$ cat src/rtl/jtag_master.sv
// Host-side JTAG initiator: shifts 1-32 bit TMS/TDI vectors out on a divided TCK
// and returns the TDO bits sampled at the end of each TCK high phase.
module jtag_master #(
  parameter int unsigned CLK_DIV = 4
) (
  input  logic        sys_clk,
  input  logic        sys_rst,
  input  logic        cmd_valid,
  output logic        cmd_ready,
  input  logic [4:0]  cmd_len,
  input  logic [31:0] cmd_tms,
  input  logic [31:0] cmd_tdi,
  output logic        rsp_valid,
  input  logic        rsp_ready,
  output logic [31:0] rsp_tdo,
  output logic        busy,
  output logic        tck,
  output logic        tms,
  output logic        tdi,
  input  logic        tdo
);

  typedef enum logic [1:0] {S_IDLE, S_LOW, S_HIGH, S_RESP} state_t;

  localparam logic [7:0] HALF_LAST = 8'(CLK_DIV - 1);

  state_t      r_state, w_state_nxt;
  logic [7:0]  r_cnt, w_cnt_nxt;
  logic [4:0]  r_idx, w_idx_nxt;
  logic [4:0]  r_len, w_len_nxt;
  logic [31:0] r_tms_vec, w_tms_vec_nxt;
  logic [31:0] r_tdi_vec, w_tdi_vec_nxt;
  logic [31:0] r_rsp_tdo, w_rsp_tdo_nxt;
  logic        r_tck, w_tck_nxt;
  logic        r_tms, w_tms_nxt;
  logic        r_tdi, w_tdi_nxt;
  logic        r_cmd_ready, w_cmd_ready_nxt;
  logic        r_rsp_valid, w_rsp_valid_nxt;
  logic        r_busy;
  logic        r_tdo_s1, r_tdo_s2;
  logic        w_half_done;
  logic [4:0]  w_idx_inc;

  assign w_half_done = (r_cnt == HALF_LAST);
  assign w_idx_inc   = r_idx + 5'd1;

  always_comb begin
    // NOTE: every target gets its hold value first so no path through the case infers a latch.
    w_state_nxt     = r_state;
    w_cnt_nxt       = r_cnt;
    w_idx_nxt       = r_idx;
    w_len_nxt       = r_len;
    w_tms_vec_nxt   = r_tms_vec;
    w_tdi_vec_nxt   = r_tdi_vec;
    w_rsp_tdo_nxt   = r_rsp_tdo;
    w_tck_nxt       = r_tck;
    w_tms_nxt       = r_tms;
    w_tdi_nxt       = r_tdi;
    w_cmd_ready_nxt = r_cmd_ready;
    w_rsp_valid_nxt = r_rsp_valid;

    unique case (r_state)
      S_IDLE: begin
        if (cmd_valid && r_cmd_ready) begin
          w_len_nxt       = cmd_len;
          w_tms_vec_nxt   = cmd_tms;
          w_tdi_vec_nxt   = cmd_tdi;
          w_idx_nxt       = 5'd0;
          w_cnt_nxt       = 8'd0;
          w_rsp_tdo_nxt   = 32'd0;
          w_cmd_ready_nxt = 1'b0;
          w_tck_nxt       = 1'b0;
          w_tms_nxt       = cmd_tms[0];
          w_tdi_nxt       = cmd_tdi[0];
          w_state_nxt     = S_LOW;
        end
      end
      S_LOW: begin
        if (w_half_done) begin
          w_cnt_nxt   = 8'd0;
          w_tck_nxt   = 1'b1;
          w_state_nxt = S_HIGH;
        end else begin
          w_cnt_nxt = r_cnt + 8'd1;
        end
      end
      S_HIGH: begin
        if (w_half_done) begin
          // Target moves TDO only on falling TCK, so the end of the high phase is settled.
          w_rsp_tdo_nxt[r_idx] = r_tdo_s2;
          w_cnt_nxt            = 8'd0;
          w_tck_nxt            = 1'b0;
          if (r_idx == r_len) begin
            w_rsp_valid_nxt = 1'b1;
            w_state_nxt     = S_RESP;
          end else begin
            w_idx_nxt   = w_idx_inc;
            w_tms_nxt   = r_tms_vec[w_idx_inc];
            w_tdi_nxt   = r_tdi_vec[w_idx_inc];
            w_state_nxt = S_LOW;
          end
        end else begin
          w_cnt_nxt = r_cnt + 8'd1;
        end
      end
      S_RESP: begin
        if (rsp_ready) begin
          w_rsp_valid_nxt = 1'b0;
          w_cmd_ready_nxt = 1'b1;
          w_state_nxt     = S_IDLE;
        end
      end
    endcase
  end

  // NOTE: state is updated with non-blocking assignments so every flop samples pre-edge values.
  always_ff @(posedge sys_clk) begin
    if (sys_rst) begin
      r_state     <= S_IDLE;
      r_cnt       <= 8'd0;
      r_idx       <= 5'd0;
      r_len       <= 5'd0;
      r_tms_vec   <= 32'd0;
      r_tdi_vec   <= 32'd0;
      r_rsp_tdo   <= 32'd0;
      r_tck       <= 1'b0;
      r_tms       <= 1'b1;
      r_tdi       <= 1'b0;
      r_cmd_ready <= 1'b1;
      r_rsp_valid <= 1'b0;
      r_busy      <= 1'b0;
      r_tdo_s1    <= 1'b0;
      r_tdo_s2    <= 1'b0;
    end else begin
      r_state     <= w_state_nxt;
      r_cnt       <= w_cnt_nxt;
      r_idx       <= w_idx_nxt;
      r_len       <= w_len_nxt;
      r_tms_vec   <= w_tms_vec_nxt;
      r_tdi_vec   <= w_tdi_vec_nxt;
      r_rsp_tdo   <= w_rsp_tdo_nxt;
      r_tck       <= w_tck_nxt;
      r_tms       <= w_tms_nxt;
      r_tdi       <= w_tdi_nxt;
      r_cmd_ready <= w_cmd_ready_nxt;
      r_rsp_valid <= w_rsp_valid_nxt;
      r_busy      <= (w_state_nxt != S_IDLE);
      r_tdo_s1    <= tdo;
      r_tdo_s2    <= r_tdo_s1;
    end
  end

  assign cmd_ready = r_cmd_ready;
  assign rsp_valid = r_rsp_valid;
  assign rsp_tdo   = r_rsp_tdo;
  assign busy      = r_busy;
  assign tck       = r_tck;
  assign tms       = r_tms;
  assign tdi       = r_tdi;

endmodule

$ cat config.mk
export PLATFORM = ihp-sg13g2
export DESIGN_NAME = jtag_master
export DESIGN_NICKNAME = d
export VERILOG_FILES = /design/src/rtl/jtag_master.sv
export SDC_FILE = /design/constraint.sdc
export NUM_CORES = 1
export LEC_CHECK = 0
export ABC_AREA = 1
export BUFFER_PORTS_ARGS = -buffer_cell sg13g2_buf_2
export CELL_PAD_IN_SITES_DETAIL_PLACEMENT = 1
export CELL_PAD_IN_SITES_GLOBAL_PLACEMENT = 2
export CORE_MARGIN = 20
export CORE_UTILIZATION = 33
export DETAILED_ROUTE_END_ITERATION = 8
export PLACE_DENSITY = 0.76
export SLEW_MARGIN = 0
export SYNTH_ARGS = -nofsm -noshare
export SYNTH_HDL_FRONTEND = slang
export SYNTH_SLANG_ARGS = --single-unit
$ cat constraint.sdc
create_clock -name sys_clk -period 1.19 [get_ports sys_clk]
set_clock_uncertainty 0.1 [all_clocks]
set_input_delay 0.0595 -clock sys_clk [delete_from_list [all_inputs] [get_ports sys_clk]]
set_output_delay 0.0595 -clock sys_clk [all_outputs]
set_load 0.05 [all_outputs]
# [Word level (Yosys, flattened, before mapping)]
# Index checks and enable logic that the tools add are counted.
[op_classes] add_sub_neg=2 magnitude_cmp=3 eq_ne=11 mux=41 reduce_logical=17
[ops] op="$mux 32" count=2
[ops] op="$pmux 32 s2" count=1
[ops] op="$bwmux 32" count=1
[ops] op="$mux 1" count=16
[ops] op="$mux 8" count=2
[ops] op="$pmux 8 s2" count=1
[ops] op="$mux 5" count=3
[ops] op="$lt 5x6->1 const B" count=2
[ops] op="$ne 2x2->1 const B" count=6
[ops] op="$reduce_and 4->1" count=3
[ops] op="$bmux 1 s5" count=2
[ops] op="$mux 2" count=5
[ops] op="$pmux 5 s2" count=1
[ops] op="$reduce_bool 2->1" count=5
[ops] op="$add 8x1->8 const B" count=1
[ops] op="$eq 8x2->1 const B" count=1
[ops] op="$pmux 1 s2" count=4
[ops] op="$pmux 2 s4" count=1
[ops] op="$reduce_and 3->1" count=2
[ops] op="$add 5x1->5 const B" count=1
[ops] op="$demux 1 s5" count=1
[ops] op="$eq 5x5->1" count=1
[ops] op="$ge 5x1->1 const B" count=1
[ops] op="$eq 2x2->1 const B" count=2
[ops] op="other kinds (7)" count=9
[word_totals] reg_bits=124 inputBits=74 out_inout_bits=38 wordCells=89

# [Logic depth before layout (Yosys ltp)]
# Gate-level depths: netlist of the first run.
[depth] depth_word=7 depth_mapped=13

# [Worst setup path before layout of the first run]
# Ideal clock, no wire load.
[synth_timing] path_type="reg2reg" from="register r_cmd_ready, in the netlist cmd_ready" to="register r_rsp_tdo[12], in the netlist rsp_tdo[12]" arrival_ns=1.145 path_slack_ns=-0.183 stages_incl_launch_ff=12 period_less_slack_ns=1.373 path_cell_list="dfrbpq_1 > nand2_1 > nor2_2 > buf_2 > a21oi_2 > buf_4 > inv_4 > and3_1 > buf_8 > buf_16 > nand2_2 > a21oi_2"
[synth_via] elab_chain_len=3
[synth_lines] element="start, declared" line="37" rtl="logic r_cmd_ready, w_cmd_ready_nxt;"
[synth_lines] element="start signal, assigned" line="145" rtl="r_cmd_ready <= w_cmd_ready_nxt;"
[synth_lines] element="$logic_and 1x1->1" line="64" rtl="if (cmd_valid && r_cmd_ready) begin"
[synth_lines] element="$ne 2x2->1 (no line)"
[synth_lines] element="$reduce_and 3->1 (no line)"
[synth_lines] element="end signal, assigned" line="141" rtl="r_rsp_tdo <= w_rsp_tdo_nxt;"
[synth_lines] element="end, declared" line="33" rtl="logic [31:0] r_rsp_tdo, w_rsp_tdo_nxt;"
# Every way passes these cells.
# A chain may end at the register's enable or synchronous reset.

# [Final worst setup path of the first run]
[layout_timing] from="register r_cnt[0]" to="register r_rsp_tdo[18], in the netlist rsp_tdo[18]"
[layout_via] elab_chain_len=3
[layout_lines] element="start, declared" line="28" rtl="logic [7:0] r_cnt, w_cnt_nxt;"
[layout_lines] element="start signal, assigned" line="136" rtl="r_cnt <= w_cnt_nxt;"
[layout_lines] element="$eq 8x2->1" line="44" rtl="assign w_half_done = (r_cnt == HALF_LAST);"
[layout_lines] element="$ne 2x2->1 (no line)"
[layout_lines] element="$reduce_and 3->1 (no line)"
# Every way passes these cells.

==> run_results.csv, run 1 <==
group,metric,value,unit
floorplan,fp.dieW,231,µm
setup_path,crit_path_end_kind,"flop",
job,cap_viol_max_count,0,
clock_network,clk_latency,0.37,ns
synth,synth_cells,799,
grt,grt_overflow_total,0,
setup_path,cpMaxStageDelayCell,"dfrbpq_1",
floorplan,dieArea,0.0532,mm²
drt,drcViolationCount,0,
grt,grt_antenna_before_repair,0,
sta,period_share,108,%
clock_network,clk_pin_slew,0.02,ns
drt,highest_layer,"Metal4",
worst_hold_path,hp-class,"in -> reg",
drt,wl,31100,µm
cells_and_area,post-route-util,53.3,%
power_and_ir_drop,vdd_drop_max,22.9,mV
run_status,violations,"fanout limit, setup timing",
floorplan,core-area,0.0353,mm²
power_and_ir_drop,p_leak,1060,nW
setup_path,worstPathMaxFanout,7,
setup_path,cpPeakStageDelay,0.19,ns
cells_and_area,fin_cells,1307,
floorplan,die_y,231,µm
clock_network,cts_buffers,49,
power_and_ir_drop,total_power,13.3,mW
sta,slew_headroom,90.0,%
setup_path,worstPathArrival,1.43,ns
drt,metal2Wirelength,17600,µm
floorplan,start_util,34.0,%
cells_and_area,diodes,0,
cells_and_area,final_cell_area,0.0188,mm²
grt,grt_pass1_vias,7241,
synth,seq_area_frac_synth,50.6,%
drt,drtPass1Iterations,4,
synth,ys_seq_elements,124,
setup_path,critPathRequiredTime,1.33,ns
synth,syn_area,0.0120,mm²
placed_design,place_ws,-0.158,ns
drt,via_per_inst,5.04,
clock_network,htree_levels,5,
synth,yosysWarnings,1,
drt,dr_wl_metal4,366,µm
placed_design,post-place-cells,1163,
floorplan,io_pins,112,
setup_path,cp_top_family,"simple AND/OR/NAND/NOR gates",
setup_path,crit_buf_inv,4,
sta,grt_setup_unrepaired,"yes",
clock_network,clockBufferDepth,3,
clock_network,root_buffer,"buf_8",
cells_and_area,final_nets,1377,
clock_network,clock-sinks,124,
drt,vias,6586,
drt,wl_metal3,13200,µm
power_and_ir_drop,pwr_density_cell,710,mW/mm²
synth,avgSynthCellArea,15.0,µm²
sta,finalHoldViolCount,0,
floorplan,n_tap_cell,0,
sta,setup-tns-final,-2.72,ns
grt,grtUsageTotal,7.68,%
setup_path,crit_chain,"nand2_2, inv_2, nand3b_1, nor2_2, a21oi_2, inv_4, and3_1, buf_8, buf_16, nand2_2, a21oi_2",
placed_design,portBuffers,111,
placed_design,gp_congestion,0.523,
grt,grt_start_max_net_pins,17,
sta,final_max_slew_viol_count,0,
placed_design,placed_cell_area,0.0152,mm²
sta,max_freq,0.777,GHz
sta,setup_ws,-0.0970,ns
sta,holdWs,0.0117,ns
drt,post_drt_wl_per_cell,23.8,µm
sta,period_needed,1.29,ns
setup_path,crit_path_start,"r_cnt[0]",
cells_and_area,syn2layout_area_growth,56.6,%
cells_and_area,drive_gt1_share,27.8,%
worst_hold_path,hold_start,"cmd_valid",
grt,grt_pass1_wl,47900,µm
placed_design,dp_hpwl,22600,µm
drt,drt_iter0_drc,244,
sta,worst_slew_pin_slew,0.250,ns
sta,drv_fanout,1,
synth,synth.distinct_cells,30,
clock_network,cts_tree,"done",
setup_path,critPathKind,"reg -> reg",
run_status,outcome,"complete, but fails checks",
floorplan,num_rows,49,
sta,setup-violations-final,36,
setup_path,r2r-start,"r_cnt[0]",
drt,ant_nets,0,
setup_path,cp-start-kind,"flop",
[cells by family (layout without fill, tap and decap cells)]
| family | Yosys count | in the layout | synth area share (%) |
|---|---|---|---|
| xor+xnor | 4 | 4 | 0.484 |
| buf+inv | 150 | 535 | 9.57 |
| simple gates | 265 | 265 | 18.2 |
| compound gates | 255 | 255 | 21.0 |
| other cells | 1 | 124 | 0.0605 |
| flops | 124 | 124 | 50.6 |
[path summary, 6_finish.rpt]
| check | depth (start not counted) | slack [ns] | endpoint |
|---|---|---|---|
| worst min register to register | 1 | 0.16 | r_tdo_s2 |
| worst max-delay path | 11 | -0.1 | rsp_tdo[18] |
| worst max register to register | 11 | -0.1 | rsp_tdo[18] |
| worst min-delay path | 7 | 0.01 | tck |
[flip-flops by register name, summed over array words and instances, names as in the netlist, 2 cells and up]
name,count
r_cnt,8
r_idx,5
r_len,5
r_state,2
r_tdi_vec,32
r_tms_vec,32
rsp_tdo,32
[final cells by class]
| cell class | count | area, µm² |
|---|---|---|
| inverter | 99 | 588 |
| sequential | 124 | 6090 |
| clock buffer | 51 | 1520 |
| fill | 2424 | 16500 |
| clock inverter | 4 | 21.8 |
| multi-input combinational | 524 | 4910 |
| tie | 124 | 900 |
| timing repair buffer | 381 | 4780 |
[metal layers]
layer   up-vias  GRT usage [%]
Metal4        0              0
Metal1     3621              -
Metal2     2913           19.7
Metal3       52           11.9
Metal5        -              0
[synthesized netlist by cell type]
| library cell | count | share of area, % |
|---|---|---|
| nor2_1 | 90 | 5.4 |
| and3_1 | 3 | 0.32 |
| a21oi_2 | 33 | 4.0 |
| nand2b_1 | 3 | 0.23 |
| dfrbpq_1 | 124 | 51 |
| nand3b_1 | 1 | 0.11 |
| inv_1 | 89 | 4.0 |
| inv_2 | 6 | 0.36 |
| nor2b_1 | 5 | 0.38 |
| a22oi_1 | 16 | 1.4 |
| buf_2 | 14 | 1.1 |
| tiehi | 1 | 0.060 |
| a21o_1 | 1 | 0.11 |
| xor2_1 | 2 | 0.24 |
| nor2_2 | 7 | 0.63 |
| buf_8 | 1 | 0.20 |
| inv_4 | 4 | 0.36 |
| a21oi_1 | 90 | 6.8 |
| o21ai_1 | 115 | 8.7 |
| and2_1 | 1 | 0.076 |
| nand3_1 | 29 | 2.2 |
| nor2b_2 | 1 | 0.11 |
| buf_16 | 3 | 1.1 |
| buf_4 | 7 | 0.85 |
| xnor2_1 | 2 | 0.24 |
| nand4_1 | 1 | 0.091 |
| nand2_2 | 32 | 2.9 |
| nor3_1 | 14 | 1.1 |
| nand2_1 | 78 | 4.7 |
| buf_1 | 26 | 1.6 |
[timing repair]
action,4_1_cts,5_1_grt
hold endpoints to repair,82,0
setup buffers,5,15
hold buffers,72,0
endpoints found under the setup margin,50,98
gates resized for setup,28,61
pin swaps,12,23
[tightest hold or removal path, cell delays in order]
cell,delay (ns)
buf_2,0.06
nand2_2,0.07
nor2_2,0.07
a21oi_2,0.06
inv_4,0.03
buf_1,0.06
nor3_1,0.03
[placed cells by master, fill, tap and decap left out, types with 2 or more instances in the layout]
cell	count
dlygate4sd3_1	72
inv_2	8
and3_1	3
nand2_2	41
nor2_1	83
buf_1	120
a22oi_1	16
nand2_1	69
dfrbpq_2	8
a21oi_1	83
nor3_1	9
a21oi_2	40
inv_4	4
o21ai_1	115
buf_8	66
buf_16	29
inv_1	90
nor2b_1	5
dfrbpq_1	116
nand2b_1	3
xor2_1	2
buf_2	134
xnor2_1	2
nor2_2	14
tiehi	124
nor3_2	5
nand3_1	29
buf_4	11
[report_power, final]
| group | switching (mW) | internal [mW] |
|---|---|---|
| registers | 0.123 | 6.00 |
| clock network | 1.66 | 4.01 |
| logic | 0.775 | 0.785 |
Note: power is estimated with default switching activity, not from simulation.
==> run 2, diff against run 1 <==
Settings changed: SETUP_SLACK_MARGIN from default to 0.2.
==> run_results.csv, run 2 (synthesized netlist as in run 1, its figures left out) <==
group,metric,value,unit
power_and_ir_drop,p_leak,1010,nW
clock_network,htree_levels,5,
cells_and_area,n_fill_cell,2359,
setup_path,reg2reg_setup_slack,-0.16,ns
worst_hold_path,hp-class,"in -> reg",
placed_design,place_ws,-0.177,ns
sta,worst_slew_pin_slew,0.257,ns
setup_path,cp-start-kind,"flop",
power_and_ir_drop,power.switching,2.66,mW
setup_path,crit_path_end_kind,"flop",
grt,grt_pass1_vias,7420,
drt,wl,33000,µm
job,cap_viol_max_count,0,
grt,grt_overflow_total,0,
power_and_ir_drop,p_comb_share,14.7,%
clock_network,clock-sinks,124,
setup_path,worstPathMaxFanout,8,
power_and_ir_drop,p_int,11.1,mW
setup_path,worstPathArrival,1.50,ns
floorplan,num_rows,49,
drt,vias,6788,
cells_and_area,diodes,0,
sta,period_share,113,%
sta,holdWs,0.0245,ns
grt,grt_start_max_net_pins,17,
grt,grt_antenna_before_repair,0,
sta,period_needed,1.35,ns
cells_and_area,syn2layout_area_growth,67.3,%
grt,grtUsageTotal,8.03,%
cells_and_area,seq_area,0.00609,mm²
worst_hold_path,hold_depth,3,
drt,drtPass1Iterations,4,
placed_design,portBuffers,111,
clock_network,cts_buffers,49,
sta,setup_ws,-0.157,ns
sta,final_max_slew_viol_count,0,
floorplan,fp.dieW,231,µm
sta,slew_headroom,89.8,%
sta,setup-violations-final,45,
drt,ant_nets,0,
clock_network,clk_latency,0.37,ns
setup_path,worst-r2r-cell-count,12,
drt,drcViolationCount,0,
clock_network,cts_tree,"done",
floorplan,io_pins,112,
sta,max_freq,0.742,GHz
cells_and_area,drive_gt1_share,31.3,%
floorplan,start_util,34.0,%
run_status,violations,"fanout limit, setup timing",
drt,via_per_inst,5.05,
clock_network,root_buffer,"buf_8",
setup_path,r2r-start,"r_idx[0]",
drt,post_drt_wl_per_cell,24.6,µm
clock_network,clk_pin_slew,0.03,ns
power_and_ir_drop,clkPwrFrac,40.9,%
power_and_ir_drop,pwr-share-seq,44.4,%
placed_design,dp_hpwl,22800,µm
sta,drv_fanout,1,
setup_path,critPathKind,"reg -> reg",
cells_and_area,post-route-util,56.9,%
power_and_ir_drop,vdd_drop_max,26.0,mV
cells_and_area,layout_commonest_cell,"buf_2",
cells_and_area,multi_input_area,0.00504,mm²
floorplan,n_tap_cell,0,
sta,finalHoldViolCount,0,
cells_and_area,final_cell_mix,"buf_2 (138), buf_1 (130), tiehi (124)",
grt,grt_pass1_wl,50100,µm
drt,drt_iter0_drc,225,
power_and_ir_drop,swShare,19.3,%
sta,grt_setup_unrepaired,"yes",
floorplan,dieArea,0.0532,mm²
worst_hold_path,hold_end,"r_idx[0]",
floorplan,die_y,231,µm
run_status,outcome,"complete, but fails checks",
clock_network,clockBufferDepth,3,
worst_hold_path,hold_start,"sys_rst",
setup_path,timing.rr.end,"tdi",
placed_design,gp_congestion,0.527,
cells_and_area,final_nets,1416,
floorplan,core-area,0.0353,mm²
power_and_ir_drop,pwr_density_cell,686,mW/mm²
setup_path,critPathRequiredTime,1.34,ns
==> run 2: changes by cell type in the layout (fill, tap and decap cells not counted), sizes merged <==
cell         delta
dlygate4sd3     +1
dlygate4sd2     +1
buf            +36
==> run 2: cell type report <==
| type | count | share of cell area, % |
|---|---|---|
| clock buffer | 50 | 7.53 |
| clock inverter | 4 | 0.108 |
| inverter | 99 | 3.05 |
| multi-input combinational | 524 | 25.1 |
| sequential | 124 | 30.3 |
| tie | 124 | 4.48 |
| timing repair buffer | 420 | 29.4 |
==> run 2: repair_timing <==
| action | 4_1_cts | 5_1_grt |
|---|---|---|
| cloned | 0 | 0 |
| gates resized for setup | 141 | 61 |
| setup buffers | 36 | 19 |
| endpoints found under the hold margin | 82 | 0 |
| hold buffers | 74 | 0 |
| pin swaps | 29 | 38 |
| endpoints found under the setup margin | 122 | 124 |
==> run 2: critical path, stage by stage, from the launching register on <==
cell and delay [ns]:
dfrbpq_2 0.23, buf_8 0.11, nor2_2 0.06, buf_8 0.10, buf_1 0.08, nand2_1 0.04, nand4_1 0.13, nand2_1 0.06
nand3_1 0.09, nand3_1 0.06, nand2_1 0.06, nor2b_1 0.07, nor2_1 0.04
==> run 2: power groups by stage <==
stage,sequential [mW],combinational [mW],clock (mW)
final,6.12,2.02,5.64
after global routing,6.14,2.18,5.93
after CTS,6.12,1.86,5.70
after detailed placement,6.16,1.21,0
after global placement,6.15,1.19,0
after floorplan,6.13,0.718,0
==> run 2: worst max-delay path by stage <==
stage | startpoint | end | slack (ns) | cells after the start
after floorplan | r_cnt[0] | rsp_tdo[12] | -0.08 | 12
after global placement | r_idx[0] | tms | -0.15 | 13
after detailed placement | r_idx[0] | tms | -0.18 | 13
after CTS | r_idx[0] | tdi | -0.09 | 10
after global routing | r_cnt[1] | tdi | -0.25 | 13
final | r_idx[0] | tdi | -0.16 | 12
==> run 2: metal layers <==
| layer | global-route usage [%] | routed length [µm] | up-vias |
|---|---|---|---|
| Metal5 | 0 | 0 | - |
| Metal4 | 0 | 466 | 0 |
| Metal3 | 12.4 | 14000 | 60 |
| Metal2 | 20.6 | 18600 | 3020 |
| Metal1 | - | - | 3708 |
==> run 2: per-stage QoR <==
stage | instance area (µm²) | total power [mW] | std cells | setup TNS, ns
final | 20100 | 13.8 | 1345 | -4.28
after global placement | 15200 | 7.34 | 1162 | -1.69
after floorplan | 13100 | 6.84 | 922 | -2.48
after CTS | 19500 | 13.7 | 1326 | -2.84
after detailed placement | 15200 | 7.36 | 1162 | -2.84
after global routing | 20100 | 14.3 | 1345 | -8.40
==> run 3, diff against run 2 <==
Clock period 1.19 ns to 1.2 ns, I/O delays scaled along.
==> run_results.csv, run 3 (synthesized netlist as in run 1, its figures left out) <==
group,metric,value,unit
run_status,outcome,"complete, but fails checks",
run_status,violations,"fanout limit, setup timing",
floorplan,n_tap_cell,0,
setup_path,crit_path_start,"r_cnt[1]",
floorplan,num_rows,49,
grt,grt_pass1_wl,50300,µm
sta,worst_slew_pin_slew,0.285,ns
cells_and_area,n_fill_cell,2339,
sta,finalHoldViolCount,0,
drt,ant_nets,0,
setup_path,worstPathArrival,1.43,ns
placed_design,place_ws,-0.127,ns
sta,slew_headroom,88.6,%
floorplan,die_y,231,µm
clock_network,root_buffer,"buf_8",
setup_path,worst-r2r-cell-count,11,
power_and_ir_drop,total_power,13.6,mW
sta,period_needed,1.29,ns
clock_network,clockBufferDepth,3,
sta,grt_setup_unrepaired,"yes",
cells_and_area,layout_commonest_cell,"buf_2",
clock_network,clock-sinks,124,
sta,final_max_slew_viol_count,0,
sta,period_share,107,%
setup_path,critPathKind,"reg -> reg",
clock_network,cts_buffers,49,
worst_hold_path,hold_depth,3,
floorplan,io_pins,112,
setup_path,r2r-start,"r_cnt[1]",
floorplan,dieArea,0.0532,mm²
placed_design,gp_congestion,0.526,
cells_and_area,final_nets,1416,
sta,setup_ws,-0.0854,ns
grt,grt_antenna_before_repair,0,
grt,grt_overflow_total,0,
setup_path,critPathRequiredTime,1.35,ns
drt,vias,6823,
sta,max_freq,0.778,GHz
drt,via_per_inst,5.07,
sta,drv_fanout,1,
cells_and_area,diodes,0,
drt,drt_iter0_drc,228,
power_and_ir_drop,pwr_density_cell,684,mW/mm²
sta,setup-violations-final,48,
cells_and_area,final_cell_mix,"buf_2 (139), buf_1 (128), tiehi (124)",
worst_hold_path,hold_start,"sys_rst",
grt,grt_pass1_vias,7429,
grt,grtUsageTotal,8.09,%
clock_network,cts_tree,"done",
power_and_ir_drop,vdd_drop_max,15.2,mV
floorplan,start_util,34.0,%
cells_and_area,seq_area,0.00609,mm²
job,cap_viol_max_count,0,
drt,drtPass1Iterations,4,
floorplan,core-area,0.0353,mm²
cells_and_area,drive_gt1_share,30.8,%
grt,grt_start_max_net_pins,17,
clock_network,clk_pin_slew,0.03,ns
floorplan,fp.dieW,231,µm
placed_design,dp_hpwl,23000,µm
drt,wl,33100,µm
drt,post_drt_wl_per_cell,24.6,µm
worst_hold_path,hp-class,"in -> reg",
cells_and_area,multi_input_area,0.00499,mm²
cells_and_area,syn2layout_area_growth,66.1,%
clock_network,htree_levels,5,
setup_path,cp-start-kind,"flop",
power_and_ir_drop,p_leak,1010,nW
placed_design,portBuffers,111,
drt,drcViolationCount,0,
setup_path,worstPathMaxFanout,8,
clock_network,clk_latency,0.37,ns
setup_path,crit_path_end_kind,"flop",
## run 3: cell types whose count changed in the layout (fill, tap and decap cells not counted), moves of 3 or more
cell and change:
nand2_2 -7, nand2_1 +7, buf_8 +7, nor2_1 +7
buf_16 -6, nor2_2 -7, buf_4 +3
## run 3: cell type report
type                            count  share of cell area [%]
Sequential cell                   124                    30.5
Clock buffer                       51                    7.62
Clock inverter                      4                   0.109
Multi-Input combinational cell    524                    25.0
Timing Repair Buffer              420                    29.1
Tie cell                          124                    4.51
Inverter                           99                    3.12
## run 3: critical path, stage by stage (launching register included)
cell      delay [ns]
dfrbpq_2        0.19
nand2_2         0.07
inv_2           0.04
nand3b_1        0.09
nor2_2          0.09
a21oi_2         0.10
inv_4           0.04
and3_2          0.15
buf_8           0.10
buf_1           0.08
nand2_2         0.05
a21oi_2         0.05
## run 3: power breakdown
part           internal, mW  switching, mW
Combinational          1.07          0.860
Clock                  3.98           1.67
Sequential             5.95          0.118
## run 3: final timing paths
check | to | slack (ns)
max | rsp_tdo[15] | -0.09
min | rsp_tdo[22] | 0.01
max reg2reg | rsp_tdo[15] | -0.09
min reg2reg | r_tdo_s2 | 0.16
## run 3: metrics by stage
step,setup TNS [ns],instances,util [%],hold WS (ns),cell area [µm²]
3_5_place_dp,-3.64,1172,43.2,0.127,15300
4_1_cts,-1.98,1324,55.2,-0.0150,19500
3_3_place_gp,-2.09,1169,43.2,0.127,15200
2_1_floorplan,-2.15,922,-,0.0501,13100
5_1_grt,-7.82,1346,56.5,0.0271,19900
6_report,-2.79,1346,56.5,0.0127,19900
## run 3: routing by layer
metal | GRT usage, % | share of wire [%] | wire (µm)
Metal2 | 20.7 | 57 | 18800
Metal3 | 12.5 | 42 | 13900
Metal4 | 0.0407 | 1.1 | 377
Metal5 | 0 | 0 | 0
## run 3: repair_timing
action                                  CTS  global route
hold endpoints to repair                 82             0
endpoints found under the setup margin  122           123
setup buffers                            25            22
hold buffers                             72             0
resized for setup                       143            46
pin swaps                                24            30
